`src/rtl/mc_ctrl_pkg.sv`:
```
`default_nettype none
// ============================================================================
//  Module      : mc_ctrl_pkg
//  Description : Shared types and encodings for the multicycle MIPS control
//                sequencer: FSM state enum, instruction classes, opcode and
//                funct constants, and the ALU / next-PC / extender encodings.
//  Revision    : 1.0 - initial release
// ============================================================================
package mc_ctrl_pkg;

    // Sequencer states; FETCH is the reset state and must encode as zero.
    typedef enum logic [3:0] {
        FETCH  = 4'd0,
        DECODE = 4'd1,
        EXE    = 4'd2,
        ALUWB  = 4'd3,
        MADR   = 4'd4,
        MRD    = 4'd5,
        MWB    = 4'd6,
        MWR    = 4'd7,
        BR     = 4'd8,
        JMP    = 4'd9
    } state_t;

    // Instruction classes produced by the decoder.
    typedef enum logic [2:0] {
        CLS_RTYPE   = 3'd0,
        CLS_ALUI    = 3'd1,
        CLS_LOAD    = 3'd2,
        CLS_STORE   = 3'd3,
        CLS_BRANCH  = 3'd4,
        CLS_JUMP    = 3'd5,
        CLS_ILLEGAL = 3'd6
    } instr_class_t;

    // Opcodes (IR[31:26])
    localparam logic [5:0] c_OP_RTYPE = 6'b000000;
    localparam logic [5:0] c_OP_ADDI  = 6'b001000;
    localparam logic [5:0] c_OP_ORI   = 6'b001101;
    localparam logic [5:0] c_OP_LUI   = 6'b001111;
    localparam logic [5:0] c_OP_LW    = 6'b100011;
    localparam logic [5:0] c_OP_SW    = 6'b101011;
    localparam logic [5:0] c_OP_BEQ   = 6'b000100;
    localparam logic [5:0] c_OP_BNE   = 6'b000101;
    localparam logic [5:0] c_OP_J     = 6'b000010;

    // R-type funct codes (IR[5:0])
    localparam logic [5:0] c_FN_ADDU = 6'b100001;
    localparam logic [5:0] c_FN_SUBU = 6'b100011;
    localparam logic [5:0] c_FN_AND  = 6'b100100;
    localparam logic [5:0] c_FN_OR   = 6'b100101;
    localparam logic [5:0] c_FN_SLT  = 6'b101010;

    // ALUOp encoding
    localparam logic [2:0] c_ALU_ADD = 3'd0;
    localparam logic [2:0] c_ALU_SUB = 3'd1;
    localparam logic [2:0] c_ALU_AND = 3'd2;
    localparam logic [2:0] c_ALU_OR  = 3'd3;
    localparam logic [2:0] c_ALU_SLT = 3'd4;

    // NPCOp encoding
    localparam logic [1:0] c_NPC_PLUS4  = 2'd0;
    localparam logic [1:0] c_NPC_BRANCH = 2'd1;
    localparam logic [1:0] c_NPC_JUMP   = 2'd2;

    // ExtOp encoding
    localparam logic [1:0] c_EXT_ZERO = 2'd0;
    localparam logic [1:0] c_EXT_SIGN = 2'd1;
    localparam logic [1:0] c_EXT_LUI  = 2'd2;

endpackage : mc_ctrl_pkg
`default_nettype wire

```
`src/rtl/mc_decode.sv`:
```
`default_nettype none
// ============================================================================
//  Module      : mc_decode
//  Description : Purely combinational instruction decoder. Classifies op/funct
//                and supplies the ALU and extender operations the instruction
//                needs, plus a flag distinguishing bne from beq.
//  Ports       : i_op[5:0]         opcode IR[31:26]
//                i_funct[5:0]      funct IR[5:0]
//                o_instrClass      instruction class
//                o_aluOp[2:0]      ALU operation for the instruction
//                o_extOp[1:0]      extender operation for the instruction
//                o_isBne           branch sense is "not equal"
//  Revision    : 1.0 - initial release
// ============================================================================
module mc_decode
    import mc_ctrl_pkg::*;
(
    input  logic [5:0]   i_op,
    input  logic [5:0]   i_funct,
    output instr_class_t o_instrClass,
    output logic [2:0]   o_aluOp,
    output logic [1:0]   o_extOp,
    output logic         o_isBne
);

    always_comb begin
        o_instrClass = CLS_ILLEGAL;
        o_aluOp      = c_ALU_ADD;
        o_extOp      = c_EXT_ZERO;
        o_isBne      = 1'b0;
        case (i_op)
            c_OP_RTYPE: begin
                o_instrClass = CLS_RTYPE;
                case (i_funct)
                    c_FN_ADDU: o_aluOp = c_ALU_ADD;
                    c_FN_SUBU: o_aluOp = c_ALU_SUB;
                    c_FN_AND:  o_aluOp = c_ALU_AND;
                    c_FN_OR:   o_aluOp = c_ALU_OR;
                    c_FN_SLT:  o_aluOp = c_ALU_SLT;
                    default:   o_instrClass = CLS_ILLEGAL;
                endcase
            end
            c_OP_ADDI: begin
                o_instrClass = CLS_ALUI;
                o_aluOp      = c_ALU_ADD;
                o_extOp      = c_EXT_SIGN;
            end
            c_OP_ORI: begin
                o_instrClass = CLS_ALUI;
                o_aluOp      = c_ALU_OR;
                o_extOp      = c_EXT_ZERO;
            end
            c_OP_LUI: begin
                // lui is rs($zero) OR (imm<<16); the base register field is 0.
                o_instrClass = CLS_ALUI;
                o_aluOp      = c_ALU_OR;
                o_extOp      = c_EXT_LUI;
            end
            c_OP_LW: begin
                o_instrClass = CLS_LOAD;
                o_aluOp      = c_ALU_ADD;
                o_extOp      = c_EXT_SIGN;
            end
            c_OP_SW: begin
                o_instrClass = CLS_STORE;
                o_aluOp      = c_ALU_ADD;
                o_extOp      = c_EXT_SIGN;
            end
            c_OP_BEQ: begin
                o_instrClass = CLS_BRANCH;
                o_aluOp      = c_ALU_SUB;
                o_extOp      = c_EXT_SIGN;
            end
            c_OP_BNE: begin
                o_instrClass = CLS_BRANCH;
                o_aluOp      = c_ALU_SUB;
                o_extOp      = c_EXT_SIGN;
                o_isBne      = 1'b1;
            end
            c_OP_J: begin
                o_instrClass = CLS_JUMP;
            end
            default: ;
        endcase
    end

endmodule : mc_decode
`default_nettype wire

```
`src/rtl/mc_ctrl.sv`:
```
`default_nettype none
// ============================================================================
//  Module      : mc_ctrl
//  Description : Multicycle Moore control sequencer for the MIPS datapath.
//                Steps each instruction through fetch, decode, execute, memory
//                and write-back, driving datapath enables and selects.
//  Ports       : clk               system clock, rising edge
//                rst               synchronous reset, active low
//                op[5:0], funct[5:0] instruction fields from IR
//                zero              ALU zero flag
//                mem_ready         data memory handshake (MRD/MWR only)
//                PCWr, IRWr, RFWr, DMWr  datapath write enables
//                NPCOp[1:0], ALUSrcB, ALUOp[2:0], ExtOp[1:0], RegDst, Mem2R
//                                  datapath selects
//                illegal           one-cycle pulse on unsupported instruction
//                state[3:0]        current FSM state (debug)
//                instr_cnt[31:0]   retired instruction count
//  Revision    : 1.0 - initial release
// ============================================================================
module mc_ctrl
    import mc_ctrl_pkg::*;
(
    input  logic        clk,
    input  logic        rst,
    input  logic [5:0]  op,
    input  logic [5:0]  funct,
    input  logic        zero,
    input  logic        mem_ready,
    output logic        PCWr,
    output logic        IRWr,
    output logic        RFWr,
    output logic        DMWr,
    output logic [1:0]  NPCOp,
    output logic        ALUSrcB,
    output logic [2:0]  ALUOp,
    output logic [1:0]  ExtOp,
    output logic        RegDst,
    output logic        Mem2R,
    output logic        illegal,
    output logic [3:0]  state,
    output logic [31:0] instr_cnt
);

    state_t       r_state;
    logic [31:0]  r_instrCnt;

    instr_class_t w_class;
    logic [2:0]   w_aluOp;
    logic [1:0]   w_extOp;
    logic         w_isBne;

    logic         w_pcWr;
    logic         w_irWr;
    logic         w_rfWr;
    logic         w_dmWr;
    logic         w_illegal;

    mc_decode u_decode (
        .i_op         (op),
        .i_funct      (funct),
        .o_instrClass (w_class),
        .o_aluOp      (w_aluOp),
        .o_extOp      (w_extOp),
        .o_isBne      (w_isBne)
    );

    // State register and retire counter. Every path back to FETCH except
    // the illegal-instruction exit from DECODE retires one instruction.
    always_ff @(posedge clk) begin
        if (!rst) begin
            r_state    <= FETCH;
            r_instrCnt <= '0;
        end else begin
            case (r_state)
                FETCH:  r_state <= DECODE;
                DECODE: begin
                    case (w_class)
                        CLS_RTYPE, CLS_ALUI:  r_state <= EXE;
                        CLS_LOAD, CLS_STORE:  r_state <= MADR;
                        CLS_BRANCH:           r_state <= BR;
                        CLS_JUMP:             r_state <= JMP;
                        default:              r_state <= FETCH;
                    endcase
                end
                EXE:    r_state <= ALUWB;
                ALUWB: begin
                    r_state    <= FETCH;
                    r_instrCnt <= r_instrCnt + 32'd1;
                end
                MADR:   r_state <= (w_class == CLS_STORE) ? MWR : MRD;
                MRD: begin
                    if (mem_ready) r_state <= MWB;
                end
                MWB: begin
                    r_state    <= FETCH;
                    r_instrCnt <= r_instrCnt + 32'd1;
                end
                MWR: begin
                    // The store commits on the ready cycle; until then keep waiting.
                    if (mem_ready) begin
                        r_state    <= FETCH;
                        r_instrCnt <= r_instrCnt + 32'd1;
                    end
                end
                BR, JMP: begin
                    r_state    <= FETCH;
                    r_instrCnt <= r_instrCnt + 32'd1;
                end
                default: r_state <= FETCH;
            endcase
        end
    end

    // Moore outputs decoded from the current state (plus op/funct/zero).
    always_comb begin
        w_pcWr    = 1'b0;
        w_irWr    = 1'b0;
        w_rfWr    = 1'b0;
        w_dmWr    = 1'b0;
        w_illegal = 1'b0;
        NPCOp     = c_NPC_PLUS4;
        ALUSrcB   = 1'b0;
        ALUOp     = c_ALU_ADD;
        ExtOp     = c_EXT_ZERO;
        RegDst    = 1'b0;
        Mem2R     = 1'b0;
        case (r_state)
            FETCH: begin
                w_irWr = 1'b1;
                w_pcWr = 1'b1;
            end
            DECODE: begin
                w_illegal = (w_class == CLS_ILLEGAL);
            end
            EXE, ALUWB: begin
                // ALUWB keeps the EXE operand controls so the result is stable.
                ALUSrcB = (w_class != CLS_RTYPE);
                ALUOp   = w_aluOp;
                ExtOp   = w_extOp;
                if (r_state == ALUWB) begin
                    w_rfWr = 1'b1;
                    RegDst = (w_class == CLS_RTYPE);
                end
            end
            MADR, MRD, MWB, MWR: begin
                // Address computation base+signext(imm) held through the access.
                ALUSrcB = 1'b1;
                ExtOp   = c_EXT_SIGN;
                ALUOp   = c_ALU_ADD;
                if (r_state == MWB) begin
                    w_rfWr = 1'b1;
                    Mem2R  = 1'b1;
                end
                if (r_state == MWR) begin
                    w_dmWr = 1'b1;
                end
            end
            BR: begin
                ALUOp  = c_ALU_SUB;
                ExtOp  = c_EXT_SIGN;
                NPCOp  = c_NPC_BRANCH;
                w_pcWr = w_isBne ? ~zero : zero;
            end
            JMP: begin
                w_pcWr = 1'b1;
                NPCOp  = c_NPC_JUMP;
            end
            default: ;
        endcase
    end

    // Enables are suppressed combinationally while reset is asserted so no
    // datapath state changes before the FSM is back in FETCH.
    assign PCWr      = rst & w_pcWr;
    assign IRWr      = rst & w_irWr;
    assign RFWr      = rst & w_rfWr;
    assign DMWr      = rst & w_dmWr;
    assign illegal   = rst & w_illegal;
    assign state     = r_state;
    assign instr_cnt = r_instrCnt;

endmodule : mc_ctrl
`default_nettype wire

```
`config.mk`:
```
export PLATFORM = ihp-sg13g2
export DESIGN_NAME = mc_ctrl
export DESIGN_NICKNAME = d
export VERILOG_FILES = /design/src/rtl/mc_ctrl_pkg.sv /design/src/rtl/mc_decode.sv /design/src/rtl/mc_ctrl.sv
export SDC_FILE = /design/constraint.sdc
export NUM_CORES = 1
export LEC_CHECK = 0
export BUFFER_PORTS_ARGS = -buffer_cell sg13g2_buf_4
export CAP_MARGIN = 15
export CORE_MARGIN = 20
export CORE_UTILIZATION = 50
export DETAILED_ROUTE_END_ITERATION = 8
export PLACE_DENSITY = 0.8
export SLEW_MARGIN = 20
export SYNTH_ARGS = -nofsm -noshare
export SYNTH_HDL_FRONTEND = slang
export SYNTH_SLANG_ARGS = --single-unit
```
`constraint.sdc`:
```
create_clock -name clk -period 1.4 [get_ports clk]
set_input_delay 0.14 -clock clk [delete_from_list [all_inputs] [get_ports clk]]
set_output_delay 0.14 -clock clk [all_outputs]
set_load 0.01 [all_outputs]
```
==> results of run 1 <==
==> logic make-up (layout without fill, tap and decap cells) <==
family	Yosys count	count (layout)	share of synthesized area, %
flip-flops	36	36	40.2
AO/OA/AOI/OAI	41	41	9.13
AND/OR/NAND/NOR	162	162	34.2
buffers and inverters	33	139	5.62
other	1	36	0.165
XOR/XNOR	6	6	1.98
multiplexers	21	21	8.68
==> final timing paths <==
check	slack [ns]	depth (start not counted)	from	to
setup / recovery	0.07	7	instr_cnt[10]	instr_cnt[20]
hold / removal	0.18	3	op[1]	state[3]
hold reg to reg	0.34	2	instr_cnt[5]	instr_cnt[5]
setup reg to reg	0.07	7	instr_cnt[10]	instr_cnt[20]
==> routing by layer <==
layer	up-vias	track usage (%)	wire, um
Metal1	1299	-	-
Metal2	1065	20.8	5250
Metal3	47	11.2	4060
Metal4	0	0.349	333
Metal5	-	0	0
==> synthesized netlist by cell type, types with 3 or more instances <==
library cell   n
xnor2_1        5
buf_1         11
dfrbpq_1      36
a22oi_1        4
o21ai_1       16
and3_1         4
nor3_1        16
inv_1         16
nand2b_1       5
nand3b_1       5
nand3_1       17
nor2b_1        6
buf_2          3
nor2_1        41
a21o_1         3
nand4_1        7
nand2_1       21
a21oi_1       16
and2_1        23
nor4_2         4
nor4_1         4
mux2_1        21
and4_1         4
==> metrics by stage <==
step,setup WS (ns),hold WS [ns],std cells,TNS [ns]
floorplan,0.0893,0.278,335,0
global placement,0.0713,0.322,421,0
detailed placement,0.0320,0.339,421,0
CTS,0.0189,0.163,435,0
global route,-0.0120,0.167,441,-0.0120
finish,0.0719,0.181,441,0
==> state kept, by name, summed over array words and instances, names as in the netlist <==
| signal | flops |
|---|---|
| instr_cnt | 32 |
| state | 4 |
==> worst max-delay path, delay by kind of cell (launching register included) <==
kind	cells	cell delay, ns
compound gates	1	0.14
flops	1	0.20
simple gates	3	0.48
buf+inv	2	0.24
mux	1	0.15
==> layout make-up <==
class	count	area, um2
Clock inverter	4	21.8
Inverter	16	88.9
Multi-Input combinational cell	230	2390
Clock buffer	9	131
Timing Repair Buffer	110	1300
Sequential cell	36	1770
Fill cell	413	2490
Tie cell	36	261
==> power groups by stage <==
stage | Combinational [mW] | Sequential [mW] | Clock, mW
global route | 0.156 | 1.39 | 0.546
floorplan | 0.0731 | 1.41 | 0
CTS | 0.137 | 1.39 | 0.506
detailed placement | 0.136 | 1.41 | 0
global placement | 0.134 | 1.41 | 0
finish | 0.140 | 1.40 | 0.495
==> repair_timing <==
action                     CTS  global route
pin swaps                    1             3
setup endpoints to repair    3            13
resized for setup            2            12
setup buffers                1             6
hold buffers                 0             0
==> impl_results.md, run 1 <==
- Final wirelength: 9650 um
- Leakage power figure: about 190 nW
- Vias in the first global route: 2489
- Post-synth top area share: 40.2%
- Worst hold path type: primary input to register
- DRT Pass-1 Iters: 4
- Pin count of the biggest net entering global routing: 9
- Post-synth top flop: dfrbpq_1
- Max-fanout violation count: 0
- Total core area: 8450 um2
- Part of the power in the clock network: 24.4%
- Total power: 2.03 mW
- Worst path arrival time: 1.44 ns
- Ant diodes: 0
- # Taps: 0
- TritonCTS Buffers: 9
- Ys Warns: 1
- Net switching power: 0.335 mW
- Status: complete, no violations
- Sequential share of power: approximately 69%
- Worst Setup Path Type: register to register
- Fmax: 0.753 GHz
- Highest-delay cell along the critical path: and4_2
- Synth Instances: 300
- RePlAce Congestion: roughly 0.55
- Later-pin clock latency in the skew report: 0.22 ns
- Final Util: 70.6%
- Pwr/cell area: 341 nW/um2
- Share of cells above drive strength 1: 22.0%
- Initial DRC Count: 180
- Final worst path period share: 94.9%
- Max-cap violations: 0
- Finished Cell Area: 5960 um2
- H-tree depth: 3
- CTS tree: built
- Die W: 134 um
- Sw frac: 16.5%
- I/O pins: 67
- Clk slew on worst S/H paths: 0.04 ns
- Final min period: 1.33 ns
- CTS root buf: buf_4
- Starting density of the core: 52.0%
- Max VDD drop: 0.00319 V
- Register area share after synthesis: 40.2%
- Cell Area, Synth: about 4400 um2
- Chip Height: 134 um
- Worst-margin pin slew: 0.241 ns
- Crit path required time: 1.51 ns
- Initial antenna violation count: 0
- Crit. End Element: register
- DIE AREA: ~18000 um2
- Wire per inst: 21.9 um
- Post-DRT Antenna Nets: 0
- Post-DR vias/cell: 5.47
- Critical Path Start Type: register
- Dpl cell area: 5710 um2
- First-pass GRT wire length: 15600 um
- Crit path cell chain: and4_2 -> nand4_1 -> buf_1 -> a21oi_2 -> buf_1 -> nand3_1 -> mux2_1
- Hpwl dp: just under 8000 um
- Deepest clock path buffer count: 2
- Synth Register Bits: 36
- Max-slew violations: 0
- Worst-path fanout max: 7
- Syn_area_per_cell: 14.6 um2
- Final setup fails: 0
- Row cnt: 24
- Crit path top cell by count: buf_1
- Clock Skews: 0.00492 ns
- Commonest cells after routing, fill and taps aside: buf_4, nor2_1, buf_1
- Cell variety after synth: 32
- Largest area contributor in the netlist: dfrbpq_1
- Synth top area cells: dfrbpq_1, mux2_1, nor2_1
- Total grt overflow: 0
- Max incr delay on CP: 0.21 ns
- Final Hold Vio Count: 0
- Vias post-DR: 2411
- Synth-to-Final Area Change: 35.8%
- Relative slew slack: between 90% and 100%
- # clock sinks: 36
- Combinational Power Share: about 7%
- Final #Nets: 455
- Internal Power: 1.70 mW
- GRT Overall Usage: 7.76%
- # DRC: 0
- Commonest non-fill, non-tap cell in the layout: buf_4
- # port buffers: 66
Note: power is estimated with default switching activity, not from simulation.
==> run 2: changes to the inputs <==
Settings changed: CORE_MARGIN 20 to unset, SLEW_MARGIN 20 to 25.
==> run 2 against run 1 <==
Global-route usage up 0.19 points. Critical path depth down 1. Cell count up 0.23%. Die area down 7.3%. Via count down 0.29%. Power down 0.36%. Maximum frequency up 0.75%. Largest cell class unchanged. Critical path type unchanged. Largest power group unchanged.
==> impl_results.md, run 2 (same netlist as run 1, synthesis figures left out) <==
- Status: complete, no violations
- Row cnt: 24 (unchanged)
- TritonCTS Buffers: 9 (unchanged)
- Placed insts: 425 (+0.95%)
- Wire per inst: 20.9 um (-4.3%)
- Initial antenna violation count: 0 (unchanged)
- I/O pins: 67 (unchanged)
- First-pass GRT wire length: 14700 um (-5.2%)
- Worst setup startpoint: instr_cnt[10]
- Final setup fails: 0 (unchanged)
- Leakage power figure: 190 nW (-1.3%)
- Commonest cells after routing, fill and taps aside: buf_4, nor2_1, buf_1
- Vias in the first global route: 2427 (-2.5%)
- DIE AREA: 16600 um2 (-7.3%)
- Pin count of the biggest net entering global routing: 9 (unchanged)
- H-tree depth: 3 (unchanged)
- Critical Path Start Type: register
- Pwr/cell area: 339 nW/um2 (-0.39%)
- Deepest clock path buffer count: 2 (unchanged)
- HP Start: op[1]
- Highest-delay cell along the critical path: dfrbpq_2
- Finished Layout Cells: 442 (+0.23%)
- Later-pin clock latency in the skew report: 0.23 ns (about the same)
- Crit path cell chain: and4_2 -> nand4_1 -> a21o_1 -> buf_2 -> nor4_2 -> mux2_1
- Worst-margin pin slew: 0.251 ns (+0.00965 ns)
- Worst-path fanout max: 5 (-2)
- Fmax: 0.759 GHz (+0.75%)
- Die W: 129 um (-3.7%)
- Max-fanout violation count: 0 (unchanged)
- GRT Overall Usage: 7.95% (+0.19 points)
- Worst Setup Path Type: register to register
- RSZ-0062 raised after global routing: true
- # Taps: 0 (unchanged)
- Final #Nets: 456 (+0.22%)
- Fin Setup TNS: 0 ns (unchanged)
- Crit path required time: 1.51 ns (about the same)
- Final min period: 1.32 ns (-0.00983 ns)
- Post-DR vias/cell: 5.44 (-0.52%)
- Max-cap violations: 0 (unchanged)
- Synth-to-Final Area Change: 35.8% (about the same)
- Hpwl dp: 7560 um (-2.2%)
- Final wirelength: 9250 um (-4.1%)
- Clock Skews: 0.00477 ns (-0.000158 ns)
- CTS root buf: buf_4
- Total core area: 8450 um2 (unchanged)
- Final Hold Vio Count: 0 (unchanged)
- Ant diodes: 0 (unchanged)
- Worst path arrival time: 1.43 ns (about the same)
- Share of cells above drive strength 1: 21.3% (-0.73 points)
- Post-DRT Antenna Nets: 0 (unchanged)
- # clock sinks: 36 (unchanged)
- Vias post-DR: 2404 (-0.29%)
- Max VDD drop: 0.00319 V (-0.19%)
- Initial DRC Count: 208 (+16%)
- Commonest non-fill, non-tap cell in the layout: buf_4
- Max FFs per register: 32 (unchanged)
- Max incr delay on CP: 0.20 ns (about the same)
- Final-layout fill cell count: 426 (+3.1%)
- Final worst path period share: 94.2% (-0.70 points)
- Chip Height: 129 um (-3.7%)
- Max-slew violations: 0 (unchanged)
- Starting density of the core: 52.0% (unchanged)
- # DRC: 0 (unchanged)
- CTS tree: built
- Clk slew on worst S/H paths: 0.04 ns (about the same)
- Worst hold path type: primary input to register
- Total grt overflow: 0 (unchanged)
- # port buffers: 66 (unchanged)
- Relative slew slack: 90.0% (-0.38 points)
- Crit. End Element: register
- DRT Pass-1 Iters: 4 (unchanged)
- RePlAce Congestion: 0.544 (-1.3%)
- Min Hold Slack: 0.169 ns (-0.0120 ns)
- RR Startpoint: instr_cnt[10]
- Post-CTS Hold Fix Bufs: 0 (unchanged)
## run 2: what timing repair did
item                       in CTS  in global routing
pin swaps                       0                  6
setup endpoints to repair       4                 17
resized for setup               1                  9
setup buffers                   0                  4
cloned                          0                  0
## run 2: final timing paths
check             endpoint  slack, ns  cells after the start
max          instr_cnt[27]       0.08                      6
min               state[3]       0.17                      3
max reg2reg  instr_cnt[27]       0.08                      6
min reg2reg  instr_cnt[12]       0.35                      2
## run 2: layout make-up
| class | count | area [um2] | share of cell area (%) |
|---|---|---|---|
| Clock inverter | 4 | 21.8 | 0.365 |
| Tie cell | 36 | 261 | 4.38 |
| Timing Repair Buffer | 111 | 1300 | 21.8 |
| Inverter | 16 | 88.9 | 1.49 |
| Multi-Input combinational cell | 230 | 2390 | 40.1 |
| Sequential cell | 36 | 1770 | 29.6 |
| Clock buffer | 9 | 131 | 2.19 |
## run 2: critical path: cells and delay by family (launching register included)
kind	cells	cell delay (ns)
AOI/OAI and AO/OA	1	0.16
buffers and inverters	1	0.12
DFF	1	0.20
muxes	1	0.19
and+or+nand+nor	3	0.53
## run 2: through the flow
step / util, % / setup slack, ns / power, mW / cell area (um2)
floorplan: - / 0.0893 / 1.48 / 4640
global placement: 68.0 / 0.0621 / 1.55 / 5740
detailed placement: 68.0 / 0.0186 / 1.55 / 5740
CTS: 69.8 / 0.00388 / 2.03 / 5900
global route: 70.6 / -0.00979 / 2.10 / 5960
finish: 70.6 / 0.0817 / 2.02 / 5960
## run 2: routing by layer
layer   global-route usage, %  up-vias  wire length, um
Metal5                      0        -                7
Metal4                  0.115        2              212
Metal1                      -     1305                -
Metal3                   11.9       51             3840
Metal2                   20.9     1046             5190
## run 2: report_power, final
part / internal (mW) / total, mW / switching (mW)
combinational: 0.0599 / 0.141 / 0.0806
sequential: 1.39 / 1.39 / 0.00219
clock: 0.244 / 0.488 / 0.244
